## config.mk

```make
export PLATFORM = asap7
export DESIGN_NAME = pc_branch_unit_flat
export DESIGN_NICKNAME = d
export VERILOG_FILES = /design/src/rtl/pc_branch_unit_if.sv /design/src/rtl/pc_branch_unit.sv /design/src/flat_wrapper.sv
export SDC_FILE = /design/constraint.sdc
export NUM_CORES = 1
export LEC_CHECK = 0
export BUFFER_PORTS_ARGS = -buffer_cell BUFx2_ASAP7_75t_R
export CAP_MARGIN = 20
export CORE_UTILIZATION = 53
export CORNER = TC
export CTS_BUF_LIST = BUFx2_ASAP7_75t_R
export DETAILED_ROUTE_END_ITERATION = 10
export PLACE_DENSITY = 0.72
export SYNTH_ARGS = -nofsm -noshare
export SYNTH_HDL_FRONTEND = slang
export SYNTH_SLANG_ARGS = --single-unit
```

## constraint.sdc

```tcl
# times in ps, capacitances in fF
create_clock -name i_clk -period 550 [get_ports i_clk]
set_input_delay 0 -clock i_clk [delete_from_list [all_inputs] [get_ports i_clk]]
set_output_delay 0 -clock i_clk [all_outputs]
set_load 0.5 [all_outputs]
```

## src/rtl/pc_branch_unit_if.sv

```systemverilog
// Purpose: bus bundle between the test harness/decoder and the PC/branch unit.
// Ports (as seen by the unit through the slave modport):
//   in : start, halt, stall, jump_en, branch_en, branch_on_zero, zero,
//        target_idx[IDX_W], lut_we, lut_waddr[IDX_W], lut_wdata[PC_W]
//   out: pc[PC_W], running, done, taken_count[CNT_W]
interface pc_branch_unit_if #(
  parameter int unsigned PC_W  = 10,
  parameter int unsigned IDX_W = 4,
  parameter int unsigned CNT_W = 8
);
  logic             start;
  logic             halt;
  logic             stall;
  logic             jump_en;
  logic             branch_en;
  logic             branch_on_zero;
  logic             zero;
  logic [IDX_W-1:0] target_idx;
  logic             lut_we;
  logic [IDX_W-1:0] lut_waddr;
  logic [PC_W-1:0]  lut_wdata;
  logic [PC_W-1:0]  pc;
  logic             running;
  logic             done;
  logic [CNT_W-1:0] taken_count;

  modport master (
    output start, halt, stall, jump_en, branch_en, branch_on_zero, zero,
           target_idx, lut_we, lut_waddr, lut_wdata,
    input  pc, running, done, taken_count
  );

  modport slave (
    input  start, halt, stall, jump_en, branch_en, branch_on_zero, zero,
           target_idx, lut_we, lut_waddr, lut_wdata,
    output pc, running, done, taken_count
  );
endinterface

```

## src/rtl/pc_branch_unit.sv

```systemverilog
// Purpose: program-counter / branch-resolution stage. Produces the next
// instruction ROM address each cycle; jump/branch targets come from an
// internal LUT indexed by target_idx. Includes run/halt control and a
// saturating count of taken redirects.
// Ports:
//   i_clk   : clock, rising edge
//   i_rst   : asynchronous active-high reset
//   io_bus  : pc_branch_unit_if.slave (control in, pc/status out)
module pc_branch_unit #(
  parameter int unsigned PC_W  = 10,
  parameter int unsigned IDX_W = 4,
  parameter int unsigned CNT_W = 8
) (
  input  logic                i_clk,
  input  logic                i_rst,
  pc_branch_unit_if.slave     io_bus
);

  localparam int unsigned LUT_N = 2 ** IDX_W;

  typedef enum logic [1:0] {
    S_IDLE   = 2'd0,
    S_RUN    = 2'd1,
    S_HALTED = 2'd2
  } state_t;

  state_t           r_state;
  state_t           w_state_nxt;
  logic [PC_W-1:0]  r_pc;
  logic [PC_W-1:0]  w_pc_nxt;
  logic [CNT_W-1:0] r_cnt;
  logic [CNT_W-1:0] w_cnt_nxt;
  logic [PC_W-1:0]  r_lut [LUT_N];
  logic [PC_W-1:0]  w_target;
  logic             w_taken;

  // Target read uses pre-edge LUT contents, so a same-cycle write is not seen
  assign w_target = r_lut[io_bus.target_idx];
  // Jump wins over branch; a simultaneous jump+branch is counted once
  assign w_taken  = io_bus.jump_en |
                    (io_bus.branch_en & (io_bus.zero == io_bus.branch_on_zero));

  // State, PC and counter registers
  always_ff @(posedge i_clk or posedge i_rst) begin
    if (i_rst) begin
      r_state <= S_IDLE;
      r_pc    <= '0;
      r_cnt   <= '0;
    end else begin
      r_state <= w_state_nxt;
      r_pc    <= w_pc_nxt;
      r_cnt   <= w_cnt_nxt;
    end
  end

  // Next-state / next-PC / counter logic
  always_comb begin
    w_state_nxt = r_state;
    w_pc_nxt    = r_pc;
    w_cnt_nxt   = r_cnt;
    case (r_state)
      S_IDLE, S_HALTED: begin
        if (io_bus.start) begin
          w_state_nxt = S_RUN;
          w_pc_nxt    = '0;
          w_cnt_nxt   = '0;
        end
      end
      S_RUN: begin
        if (io_bus.halt) begin
          w_state_nxt = S_HALTED;
        end else if (io_bus.stall) begin
          w_pc_nxt = r_pc;
        end else if (w_taken) begin
          w_pc_nxt = w_target;
          if (r_cnt != {CNT_W{1'b1}}) begin
            w_cnt_nxt = r_cnt + CNT_W'(1);
          end
        end else begin
          w_pc_nxt = r_pc + PC_W'(1);
        end
      end
      default: begin
        w_state_nxt = S_IDLE;
        w_pc_nxt    = '0;
        w_cnt_nxt   = '0;
      end
    endcase
  end

  // Target LUT: writable in every state, cleared by reset
  always_ff @(posedge i_clk or posedge i_rst) begin
    if (i_rst) begin
      for (int i = 0; i < LUT_N; i++) begin
        r_lut[i] <= '0;
      end
    end else if (io_bus.lut_we) begin
      r_lut[io_bus.lut_waddr] <= io_bus.lut_wdata;
    end
  end

  assign io_bus.pc          = r_pc;
  assign io_bus.taken_count = r_cnt;
  assign io_bus.running     = (r_state == S_RUN);
  assign io_bus.done        = (r_state == S_HALTED);

endmodule

```

## src/flat_wrapper.sv

```systemverilog
// flat-port wrapper written by rule: the top's interface ports become plain ports
module pc_branch_unit_flat 
#(
  parameter int unsigned PC_W  = 10,
  parameter int unsigned IDX_W = 4,
  parameter int unsigned CNT_W = 8
)
  (i_clk, i_rst, io_bus_start, io_bus_halt, io_bus_stall, io_bus_jump_en, io_bus_branch_en, io_bus_branch_on_zero, io_bus_zero, io_bus_target_idx, io_bus_lut_we, io_bus_lut_waddr, io_bus_lut_wdata, io_bus_pc, io_bus_running, io_bus_done, io_bus_taken_count);
  pc_branch_unit_if #(.PC_W(PC_W), .IDX_W(IDX_W), .CNT_W(CNT_W)) io_bus_i ();
  input  logic i_clk;
  input  logic i_rst;
  input wire logic [$bits(io_bus_i.start)-1:0] io_bus_start;
  input wire logic [$bits(io_bus_i.halt)-1:0] io_bus_halt;
  input wire logic [$bits(io_bus_i.stall)-1:0] io_bus_stall;
  input wire logic [$bits(io_bus_i.jump_en)-1:0] io_bus_jump_en;
  input wire logic [$bits(io_bus_i.branch_en)-1:0] io_bus_branch_en;
  input wire logic [$bits(io_bus_i.branch_on_zero)-1:0] io_bus_branch_on_zero;
  input wire logic [$bits(io_bus_i.zero)-1:0] io_bus_zero;
  input wire logic [$bits(io_bus_i.target_idx)-1:0] io_bus_target_idx;
  input wire logic [$bits(io_bus_i.lut_we)-1:0] io_bus_lut_we;
  input wire logic [$bits(io_bus_i.lut_waddr)-1:0] io_bus_lut_waddr;
  input wire logic [$bits(io_bus_i.lut_wdata)-1:0] io_bus_lut_wdata;
  output wire logic [$bits(io_bus_i.pc)-1:0] io_bus_pc;
  output wire logic [$bits(io_bus_i.running)-1:0] io_bus_running;
  output wire logic [$bits(io_bus_i.done)-1:0] io_bus_done;
  output wire logic [$bits(io_bus_i.taken_count)-1:0] io_bus_taken_count;
  assign io_bus_i.start = io_bus_start;
  assign io_bus_i.halt = io_bus_halt;
  assign io_bus_i.stall = io_bus_stall;
  assign io_bus_i.jump_en = io_bus_jump_en;
  assign io_bus_i.branch_en = io_bus_branch_en;
  assign io_bus_i.branch_on_zero = io_bus_branch_on_zero;
  assign io_bus_i.zero = io_bus_zero;
  assign io_bus_i.target_idx = io_bus_target_idx;
  assign io_bus_i.lut_we = io_bus_lut_we;
  assign io_bus_i.lut_waddr = io_bus_lut_waddr;
  assign io_bus_i.lut_wdata = io_bus_lut_wdata;
  assign io_bus_pc = io_bus_i.pc;
  assign io_bus_running = io_bus_i.running;
  assign io_bus_done = io_bus_i.done;
  assign io_bus_taken_count = io_bus_i.taken_count;
  pc_branch_unit #(.PC_W(PC_W), .IDX_W(IDX_W), .CNT_W(CNT_W)) u_core (.i_clk(i_clk), .i_rst(i_rst), .io_bus(io_bus_i));
endmodule
```

# Word-level counts from Yosys, hierarchy flattened
# Cells that the tools add are included.
# classes
add_sub_neg	2
eq_ne	10
bitwise_logic	4
magnitude_cmp	3
n_reduce_logical	6
n_mux	20
# op_table
cell	n
bitwise mux 160 bit	1
2-to-1 mux 10 bit	7
binary-select mux 10 bit (select 4 bit)	1
demux 10 bit (select 4 bit)	1
2-to-1 mux 8 bit	5
case mux 10 bit (2 select lines)	1
case mux 8 bit (2 select lines)	1
adder 10 x 1 -> 10 bit, second input constant	1
greater-or-equal comparator 5 bit, second input constant	2
NOT 4 -> 5 bit	2
adder 8 x 1 -> 8 bit, second input constant	1
inequality test 2 bit, second input constant	4
inequality test 8 bit, second input constant	1
less-than comparator 5 x 1 -> 1 bit, second input constant	1
AND reduction 5 bit	1
2-to-1 mux 2 bit	2
inequality test 2 x 1 -> 1 bit, second input constant	2
case mux 2 bit (2 select lines)	1
AND reduction 3 bit	1
equality test 2 x 1 -> 1 bit, second input constant	1
equality test 2 bit, second input constant	1
logical NOT 2 bit	1
AND reduction 2 bit	1
OR reduction 2 bit	1
other kinds (4)	4
# totals
in_bits	28
register_bits	180
word_cells	64

# Depth between registers and ports, before layout
# Gate-level depths: netlist of the first run.
# depth
word_depth	8
depth_mapped	8
depth_no_buf	5

# Worst setup path after synthesis of the first run
# No wires, ideal clock.
# synth_path
path_kind	register to register
from	register u_core.r_cnt[1], in the netlist u_core.io_bus.taken_count[1]
to	register u_core.r_cnt[1], in the netlist u_core.io_bus.taken_count[1]
setup_time_ps	28.4
t_arrival_ps	259.9
stages_incl_launch_ff	6
path_buffers	0
setup_slack_ps	261.7
required_ps	521.6
cell_sequence	DFFASRHQNx1 -> OR5x1 -> OR4x1 -> AO21x2 -> OA211x2 -> OAI21x1
# synth_between
elab_chain_len	6
elab_cells_between_ends	9
cone_classes	add/sub: 1; eq/ne: 2; mux: 5; reduce/logical: 1
# synth_lines
element	line	text
start: declaration	pc_branch_unit.sv:31	logic [CNT_W-1:0] r_cnt;
start signal: assignment	pc_branch_unit.sv:52	r_cnt <= w_cnt_nxt;
adder 8 x 1 -> 8 bit	pc_branch_unit.sv:77	w_cnt_nxt = r_cnt + CNT_W'(1);
2-to-1 mux 8 bit	pc_branch_unit.sv:76	if (r_cnt != {CNT_W{1'b1}}) begin
2-to-1 mux 8 bit	pc_branch_unit.sv:74	end else if (w_taken) begin
2-to-1 mux 8 bit	pc_branch_unit.sv:72	end else if (io_bus.stall) begin
2-to-1 mux 8 bit	pc_branch_unit.sv:70	if (io_bus.halt) begin
case mux 8 bit (2 select lines)	pc_branch_unit.sv:61	case (r_state)
# Several ways; a longest one is shown, not always the timed one. The select of a mux whose other input is x is not followed.
# A chain may end at the register's enable or synchronous reset.

# Worst setup path in the final report of the first run
# layout_path
from	register u_core.r_cnt[0], in the netlist u_core.io_bus.taken_count[0]
to	register u_core.r_cnt[1], in the netlist u_core.io_bus.taken_count[1]
# The elaborated chain is that of the path after synthesis.

==> out/summary.md, run 1 <==
Once layout is complete, the utilization of the core stands at 61.6%. The delay of the slowest cell on the worst path came out at 85 ps. After synthesis, the mean cell area works out to 0.143 um2. Headroom to the max-slew limit came out at 30.5%. The worst-skew pair later-pin latency is 92 ps.

The first global-routing pass estimated 5150 um of wire. The area fraction of the dominant cell type after synthesis was 47.6%; the final worst-path setup slack was 224 ps. In this run the most used layer during global routing was M2. The total clock buffers created by CTS is 17. Compared with the post-synthesis result, the final layout area differs by 14.0%.

The detailed-route wire length per cell came out at 2.37 um. The logs give 108 nW for the leakage power total and 2140 um for the estimated wirelength of the detail-placed design. Among all flip-flop cells after synthesis, the most frequent one is DFFASRHQNx1_ASAP7_75t_R. The run finished with clean final reports.

The detail route stage leaves a number of antenna-violating nets equal to 0. For this configuration, the core starts out at a cell density of 54.0%. For the pin with the worst max-slew slack, the measured transition is 222 ps. The critical path is of the reg2reg type. The tools report the post-synthesis cell type count as 35.

For the worst setup path, the data required time is 624 ps. The summed negative setup slack over all endpoints was 0 ps; the final worst clock skew was 10.7 ps. Setup repair after global routing left no endpoint under its margin.

Summing every instance area after synthesis gives 143 um2. The final wirelength was 3330 um. For the via count of the first global-routing pass, the log shows 9085. Wire segments on M3 add up to 1600 um in the final route. The final critical path takes up 59.2% of the cycle. Leading area contributor after synthesis: DFFASRHQNx1_ASAP7_75t_R. In this run the most critical hold path is launched from io_bus_lut_we.

The tools report the pre-CTS setup slack as 251 ps. For this block, the initial DRC count from the detailed router was 317. The slowest stage of the critical path is the DFFASRHQNx1_ASAP7_75t_R cell.

The tools report the launch point of the worst reg-to-reg path as u_core.io_bus.taken_count[0]. For the total M4 wirelength after detailed routing, the log shows 443 um. Global routing used 31.0% of the available M2 tracks. The total buffers and inverters traversed by the critical path came out at 1. The critical path startpoint is u_core.io_bus.taken_count[0].

Cells with a size suffix above 1 make up 36.6% of the layout. The worst-case IR drop observed on VDD is 0.00248 V. TritonCTS built the clock tree. The worst hold-check path type is in2reg. In the synthesized netlist, the cells that appear most often are NAND2x1_ASAP7_75t_R, DFFASRHQNx1_ASAP7_75t_R, OA21x2_ASAP7_75t_R. For the M4 usage, the log shows 2.95%.

After detailed routing, the wire length on M2 is 1240 um. Counting tap cells, the placed design contains a total of 1275 instances. After the flow finishes, the layout carries non-filler instances totaling 1405. The worst setup path is captured at a register. The tools report the number of remaining DRC errors as 0.

The pin count of the biggest net entering global routing was 112; the number of diodes was 0. By area the synthesized netlist is led by DFFASRHQNx1_ASAP7_75t_R, NAND2x1_ASAP7_75t_R, OA21x2_ASAP7_75t_R. The average via count per standard cell was 7.46; the final design area excluding fillers was 163 um2.

The run gives 0.606 as the global placer's final weighted congestion. The clock tree synthesis step divided the H-tree into 4 levels. After global routing the overflow that remains totals 0. Setup violations remaining at the end of the flow were counted as 0. 48 I/O pins were placed. The logs give 3.07 GHz for the timing-limited maximum frequency and 6 for the number of detailed-route iterations in the first pass. The worst setup path is launched from a register. For the Yosys warning count, the log shows 1.

Measured along the y axis, the die boundary spans 18.4 um. At the end of the flow, the number of nets in the layout was 1301. The total clock sinks is 180.

Global routing consumed, on the M3 layer, 22.9% of the routing resources. The total count of max-transition violations in the final report was 0. Yosys instantiated no cell more often than NAND2x1_ASAP7_75t_R. For the finished layout, the period the worst path requires is 326 ps.

Cell at the root of the clock tree: BUFx2_ASAP7_75t_R. The tool flagged a number of max-cap violations equal to 0. Number of placement rows: 60. The run gives 400 ps as the data arrival time of the worst path.

X dimension of the die: 18.4 um. The die area was 340 um2. The power density over the cells came out at 6330 nW/um2. Across every metal layer, demand over resource in global routing totals 11.8%. No sink is reached through more buffers than the 2 on the longest clock path. The tools report the synthesized instance count as 1000.

The critical path goes through OR5x1 > OR4x1 > AO21x2 > OA211x2 > OAI21x1 > BUFx2. The total vias in the final route was 10479; the area inside the core boundary was 265 um2. The placed standard-cell area is 153 um2, and the fraction of registers with async set/reset is 100%. The tools report the number of hold violations in the final report as 0. Clock-pin slew was measured on the worst setup and hold paths at 53 ps. In this run the worst path has a maximum fanout of 7. Counting flops and latches in the post-synthesis netlist gives 180. For this run, the register share of the synthesized area comes to 47.6%. Grouping stages by cell kind, the critical path spends the most delay in simple AND/OR/NAND/NOR gates.

The count of buffers from port buffering is 47. Counting the fill cells in the layout gives 1459.
[cells in the final DEF, fill, tap and decap left out, types with 6 or more instances in the layout]
cell type,n
INVx1_ASAP7_75t_R,77
AND2x2_ASAP7_75t_R,46
OA211x2_ASAP7_75t_R,50
OA21x2_ASAP7_75t_R,170
NOR2x1_ASAP7_75t_R,6
OAI21x1_ASAP7_75t_R,8
AOI22x1_ASAP7_75t_R,7
AO32x1_ASAP7_75t_R,7
AND3x1_ASAP7_75t_R,9
TIEHIx1_ASAP7_75t_R,180
DFFASRHQNx1_ASAP7_75t_R,180
OR5x1_ASAP7_75t_R,7
BUFx2_ASAP7_75t_R,161
OR3x1_ASAP7_75t_R,26
AO21x1_ASAP7_75t_R,66
NAND2x1_ASAP7_75t_R,210
AOI221x1_ASAP7_75t_R,9
OR4x1_ASAP7_75t_R,8
[per-stage QoR]
stage               hold slack [ps]  total power [mW]
floorplan                      6.27             0.791
global placement               26.9             0.829
CTS                           0.481              1.03
finish                         6.58              1.03
global route                  0.262              1.07
detailed placement             27.1             0.831
[kinds of logic (layout without fill, tap and decap cells)]
logic type	after synthesis	in the layout	synth area share [%]
other	1	180	0.0305
buffers and inverters	156	262	6.36
xor gates and xnor gates	6	6	0.682
AOI/OAI and AO/OA	333	333	25.2
DFF	180	180	47.6
and+or+nand+nor	324	324	20.1
[final timing paths]
check	end	slack (ps)	depth (start not counted)
max reg2reg	u_core.io_bus.taken_count[1]	224	6
min reg2reg	u_core.io_bus.taken_count[4]	59	1
min	u_core.r_lut[88]	7	6
min in group asynchronous	u_core.io_bus.taken_count[7]	11	8
max	u_core.io_bus.taken_count[1]	224	6
max in group asynchronous	u_core.r_lut[78]	459	8
[power breakdown]
part	internal (mW)	switching, mW	leakage, nW
logic	0.185	0.143	71.8
registers	0.449	0.0637	33.8
clock network	0.0461	0.148	2.73
[worst register-to-register path, stage by stage, from the launching register on]
cell and delay [ps]:
DFFASRHQNx1_ASAP7_75t_R 85, OR5x1_ASAP7_75t_R 60, OR4x1_ASAP7_75t_R 47, AO21x2_ASAP7_75t_R 36, OA211x2_ASAP7_75t_R 45, OAI21x1_ASAP7_75t_R 13, BUFx2_ASAP7_75t_R 22
[registers in the layout, summed over array words and instances, names as in the netlist]
name	flops
u_core.io_bus.pc	10
u_core.io_bus.taken_count	8
u_core.r_lut	160
u_core.r_state	2
[layer usage]
layer,up-vias,share of wire (%)
M4,39,13
M5,0,1.1
M7,-,0
M2,5920,37
M6,0,0
M1,3739,-
M3,781,48
[layout make-up]
class                           instances  area (um2)  area share (%)
Clock buffer                           17        1.24           0.759
Clock inverter                         14        1.74            1.06
Inverter                               81        3.63            2.22
Multi-Input combinational cell        663        65.9            40.3
Sequential cell                       180        68.2            41.8
Tap cell                              120        3.50            2.14
Tie cell                              180        7.87            4.82
Timing Repair Buffer                  150        11.3            6.91
[timing repair]
| item | 4_1_cts | 5_1_grt |
|---|---|---|
| hold buffers | 96 | 3 |
| endpoints found under the hold margin | 249 | 18 |
| setup buffers | 0 | 0 |
Note: power is estimated with default switching activity, not from simulation.
==> run 2, diff against run 1 <==
--- a/config.mk
+++ b/config.mk
@@ -11,7 +11,7 @@
 export CORNER = TC
 export CTS_BUF_LIST = BUFx2_ASAP7_75t_R
 export DETAILED_ROUTE_END_ITERATION = 10
-export PLACE_DENSITY = 0.72
+export PLACE_DENSITY = 0.75
 export SYNTH_ARGS = -nofsm -noshare
 export SYNTH_HDL_FRONTEND = slang
 export SYNTH_SLANG_ARGS = --single-unit
==> constraint.sdc (replaced) <==
# times in ps, capacitances in fF
create_clock -name i_clk -period 260 [get_ports i_clk]
set_input_delay 0 -clock i_clk [delete_from_list [all_inputs] [get_ports i_clk]]
set_output_delay 0 -clock i_clk [all_outputs]
set_load 0.5 [all_outputs]
==> out/summary.md, run 2 (synthesis results as in run 1) <==
The register area is 68.2 um2 (unchanged), and the actual slew at the worst max-slew pin is 225 ps (was 222 ps). The clock input transition at the sequential cells of the worst setup and hold paths works out to 50 ps (was 53 ps). The number of diodes is 0 (unchanged), and the number of placement rows is 60 (unchanged).

Worst hold-check path type: in2reg (unchanged). The tools report the global-route wire length before repair as 4990 um (was 5150 um). The total clock sinks came out at 180 (unchanged).

Cell at the root of the clock tree: BUFx2_ASAP7_75t_R (unchanged). The pin count of the biggest net entering global routing is 57 (was 112). The count of buffers from port buffering was 47 (unchanged); the largest buffer count on any clock path was 2 (unchanged). The sum of overflow across all layers after global routing was 0 (unchanged). The run gives 0.00566 V (was 0.00248 V) as the largest voltage drop on the vdd net.

The smallest hold slack was 3.28 ps (was 6.58 ps); the power density over the cells was 13100 nW/um2 (was 6330 nW/um2). The signed area change from the synthesized netlist to the final layout is 18.3% (was 14.0%). The placed standard-cell area is 158 um2 (was 153 um2). The average via count per standard cell is 7.30 (was 7.46), and the final worst-path setup slack is -8.84 ps (was 224 ps).

The via count of the first global-routing pass is 9450 (was 9085), and the number of failing setup endpoints in the final timing report is 4 (was 0). TritonCTS built the clock tree. The post-placement cell count was 1326 (was 1275); the area inside the core boundary was 265 um2 (unchanged). The final reports fail on setup timing. The global routing usage summed across all routing layers was 11.4% (was 11.8%); the x dimension of the die was 18.4 um (unchanged). For the total count of max-transition violations in the final report, the log shows 0 (unchanged).

Delay of the slowest cell on the worst path: 70 ps (was 85 ps). Shortest clock period the worst path allows after layout: 269 ps (was 326 ps). Detailed-route wire length per cell: 2.19 um (was 2.37 um). The capturing element type of the critical path was a register (unchanged). Summed negative setup slack over all endpoints: -26.2 ps (was 0 ps). The total clock buffers created by CTS was 17 (unchanged). The run finished, with violations left. Total power: 2.22 mW (was 1.03 mW).

CP cell instances: OR5x1 > OR4x1 > AO21x2 > BUFx3 > NAND2x1 > AO21x1 (was OR5x1 > OR4x1 > AO21x2 > OA211x2 > OAI21x1 > BUFx2). For the relative slew slack, the log shows 29.6% (was 30.5%). The path type of the worst setup path was reg2reg (unchanged).

The logs give 63.9% (was 61.6%) for the fraction of the core area covered by cells at the end of the flow and 54.0% (unchanged) for the effective utilization at floorplan. The final critical-path share of the clock period was 103% (was 59.2%). For the final design area excluding fillers, the log shows 169 um2 (was 163 um2).

The leakage power total came out at 119 nW (was 108 nW). The required time of the critical path was 335 ps (was 624 ps); the fraction of layout cells with a size suffix above 1 was 39.8% (was 36.6%). The pre-CTS setup slack is 0.415 ps (was 251 ps).

The most common library cell in the layout ignoring fill and taps was NAND2x1_ASAP7_75t_R (unchanged). The count of nets left with antenna violations after detail routing is 0 (unchanged). The maximum net fanout on the critical path is 4 (was 7).

For the number of nets in the layout, the log shows 1360 (was 1301). The number of inserted filler cells in the final layout was 1385 (was 1459). Most used cells in the layout excluding fill and tap cells: NAND2x1_ASAP7_75t_R, DFFASRHQNx1_ASAP7_75t_R, TIEHIx1_ASAP7_75t_R (unchanged). The run gives 340 um2 (unchanged) as the die area.

Setup repair after global routing could not meet its margin everywhere. The number of detailed-route iterations in the first pass is 3 (was 6), and the max-cap check violation count is 0 (unchanged). The logs give 1465 (was 1405) for the final instance count without filler cells and 343 ps (was 400 ps) for the data arrival time of the worst path.

For the total area of multi-input combinational cells, the log shows 66.1 um2 (was 65.9 um2). The number of flip-flops in the largest register was 160 (unchanged). The number of remaining DRC errors is 0 (unchanged).

For the number of H-tree levels, the log shows 4 (unchanged). For the final worst clock skew, the log shows 8.57 ps (was 10.7 ps). Standard cell with the maximum stage delay on the critical path: DFFASRHQNx1_ASAP7_75t_R (unchanged). The logs give 2090 um (was 2140 um) for the estimated wirelength of the detail-placed design and 0.575 (was 0.606) for the global placer's final weighted congestion. The DRC marker count from the first detailed-route iteration is 281 (was 317). The number of hold violations in the final report was 0 (unchanged). The y dimension of the die came out at 18.4 um (unchanged). The largest register by flop count is u_core.r_lut (unchanged). For the total vias in the final route, the log shows 10701 (was 10479). For the worst-skew pair later-pin latency, the log shows 90 ps (was 92 ps).

The final wirelength was 3210 um (was 3330 um). The timing-limited maximum frequency is 3.72 GHz (was 3.07 GHz). The kind of launch point of the worst setup path is a register (unchanged). The tools report the top-level I/O count as 48 (unchanged).
[run 2: cell count changes in the layout (fill, tap and decap cells not counted), moves of 2 or more]
cell / change
BUFx3_ASAP7_75t_R: +53
BUFx6f_ASAP7_75t_R: +10
INVx2_ASAP7_75t_R: +2
NAND2x1_ASAP7_75t_R: -2
NAND2x2_ASAP7_75t_R: +2
[run 2: final cells by class]
class                      instances  share of cell area, %
sequential                       180                   40.3
multi-input combinational        663                   39.0
timing repair buffer             209                   9.94
tie                              180                   4.65
inverter                          81                   2.17
tap                              120                   2.06
clock inverter                    14                   1.12
clock buffer                      18                  0.774
[run 2: repair_timing]
action	in CTS	in global routing
pin swaps	1	7
hold endpoints to repair	359	20
resized for setup	3	4
setup buffers	2	9
endpoints found under the setup margin	5	17
hold buffers	92	5
[run 2: critical path, delay by kind of cell (launching register included)]
kind	cells	cell delay, ps
flops	1	70
compound gates	2	52
buf+inv	1	23
simple gates	3	107
[run 2: final timing paths]
path                                                    from                            to  slack (ps)  cells after the start
worst max-delay path            u_core.io_bus.taken_count[1]  u_core.io_bus.taken_count[0]          -9                      6
worst min-delay path                    io_bus_target_idx[2]           u_core.io_bus.pc[6]           3                      5
worst max register to register  u_core.io_bus.taken_count[1]  u_core.io_bus.taken_count[0]          -9                      6
worst min register to register  u_core.io_bus.taken_count[6]  u_core.io_bus.taken_count[6]          63                      1
max in group asynchronous                              i_rst             u_core.r_lut[107]         147                      7
min in group asynchronous                              i_rst             u_core.r_lut[151]           9                      7
[run 2: power breakdown]
group	internal (mW)	total, mW	switching, mW
clock	0.0993	0.405	0.306
combinational	0.424	0.742	0.317
sequential	0.950	1.07	0.120
[run 2: per-layer routing]
layer | vias up | global-route usage (%) | wire length [um]
M2 | 6068 | 28.0 | 1140
M7 | - | 0 | 0
M5 | 0 | 1.90 | 49
M1 | 3857 | - | -
M4 | 42 | 2.50 | 404
M3 | 734 | 23.4 | 1610
M6 | 0 | 0 | 0
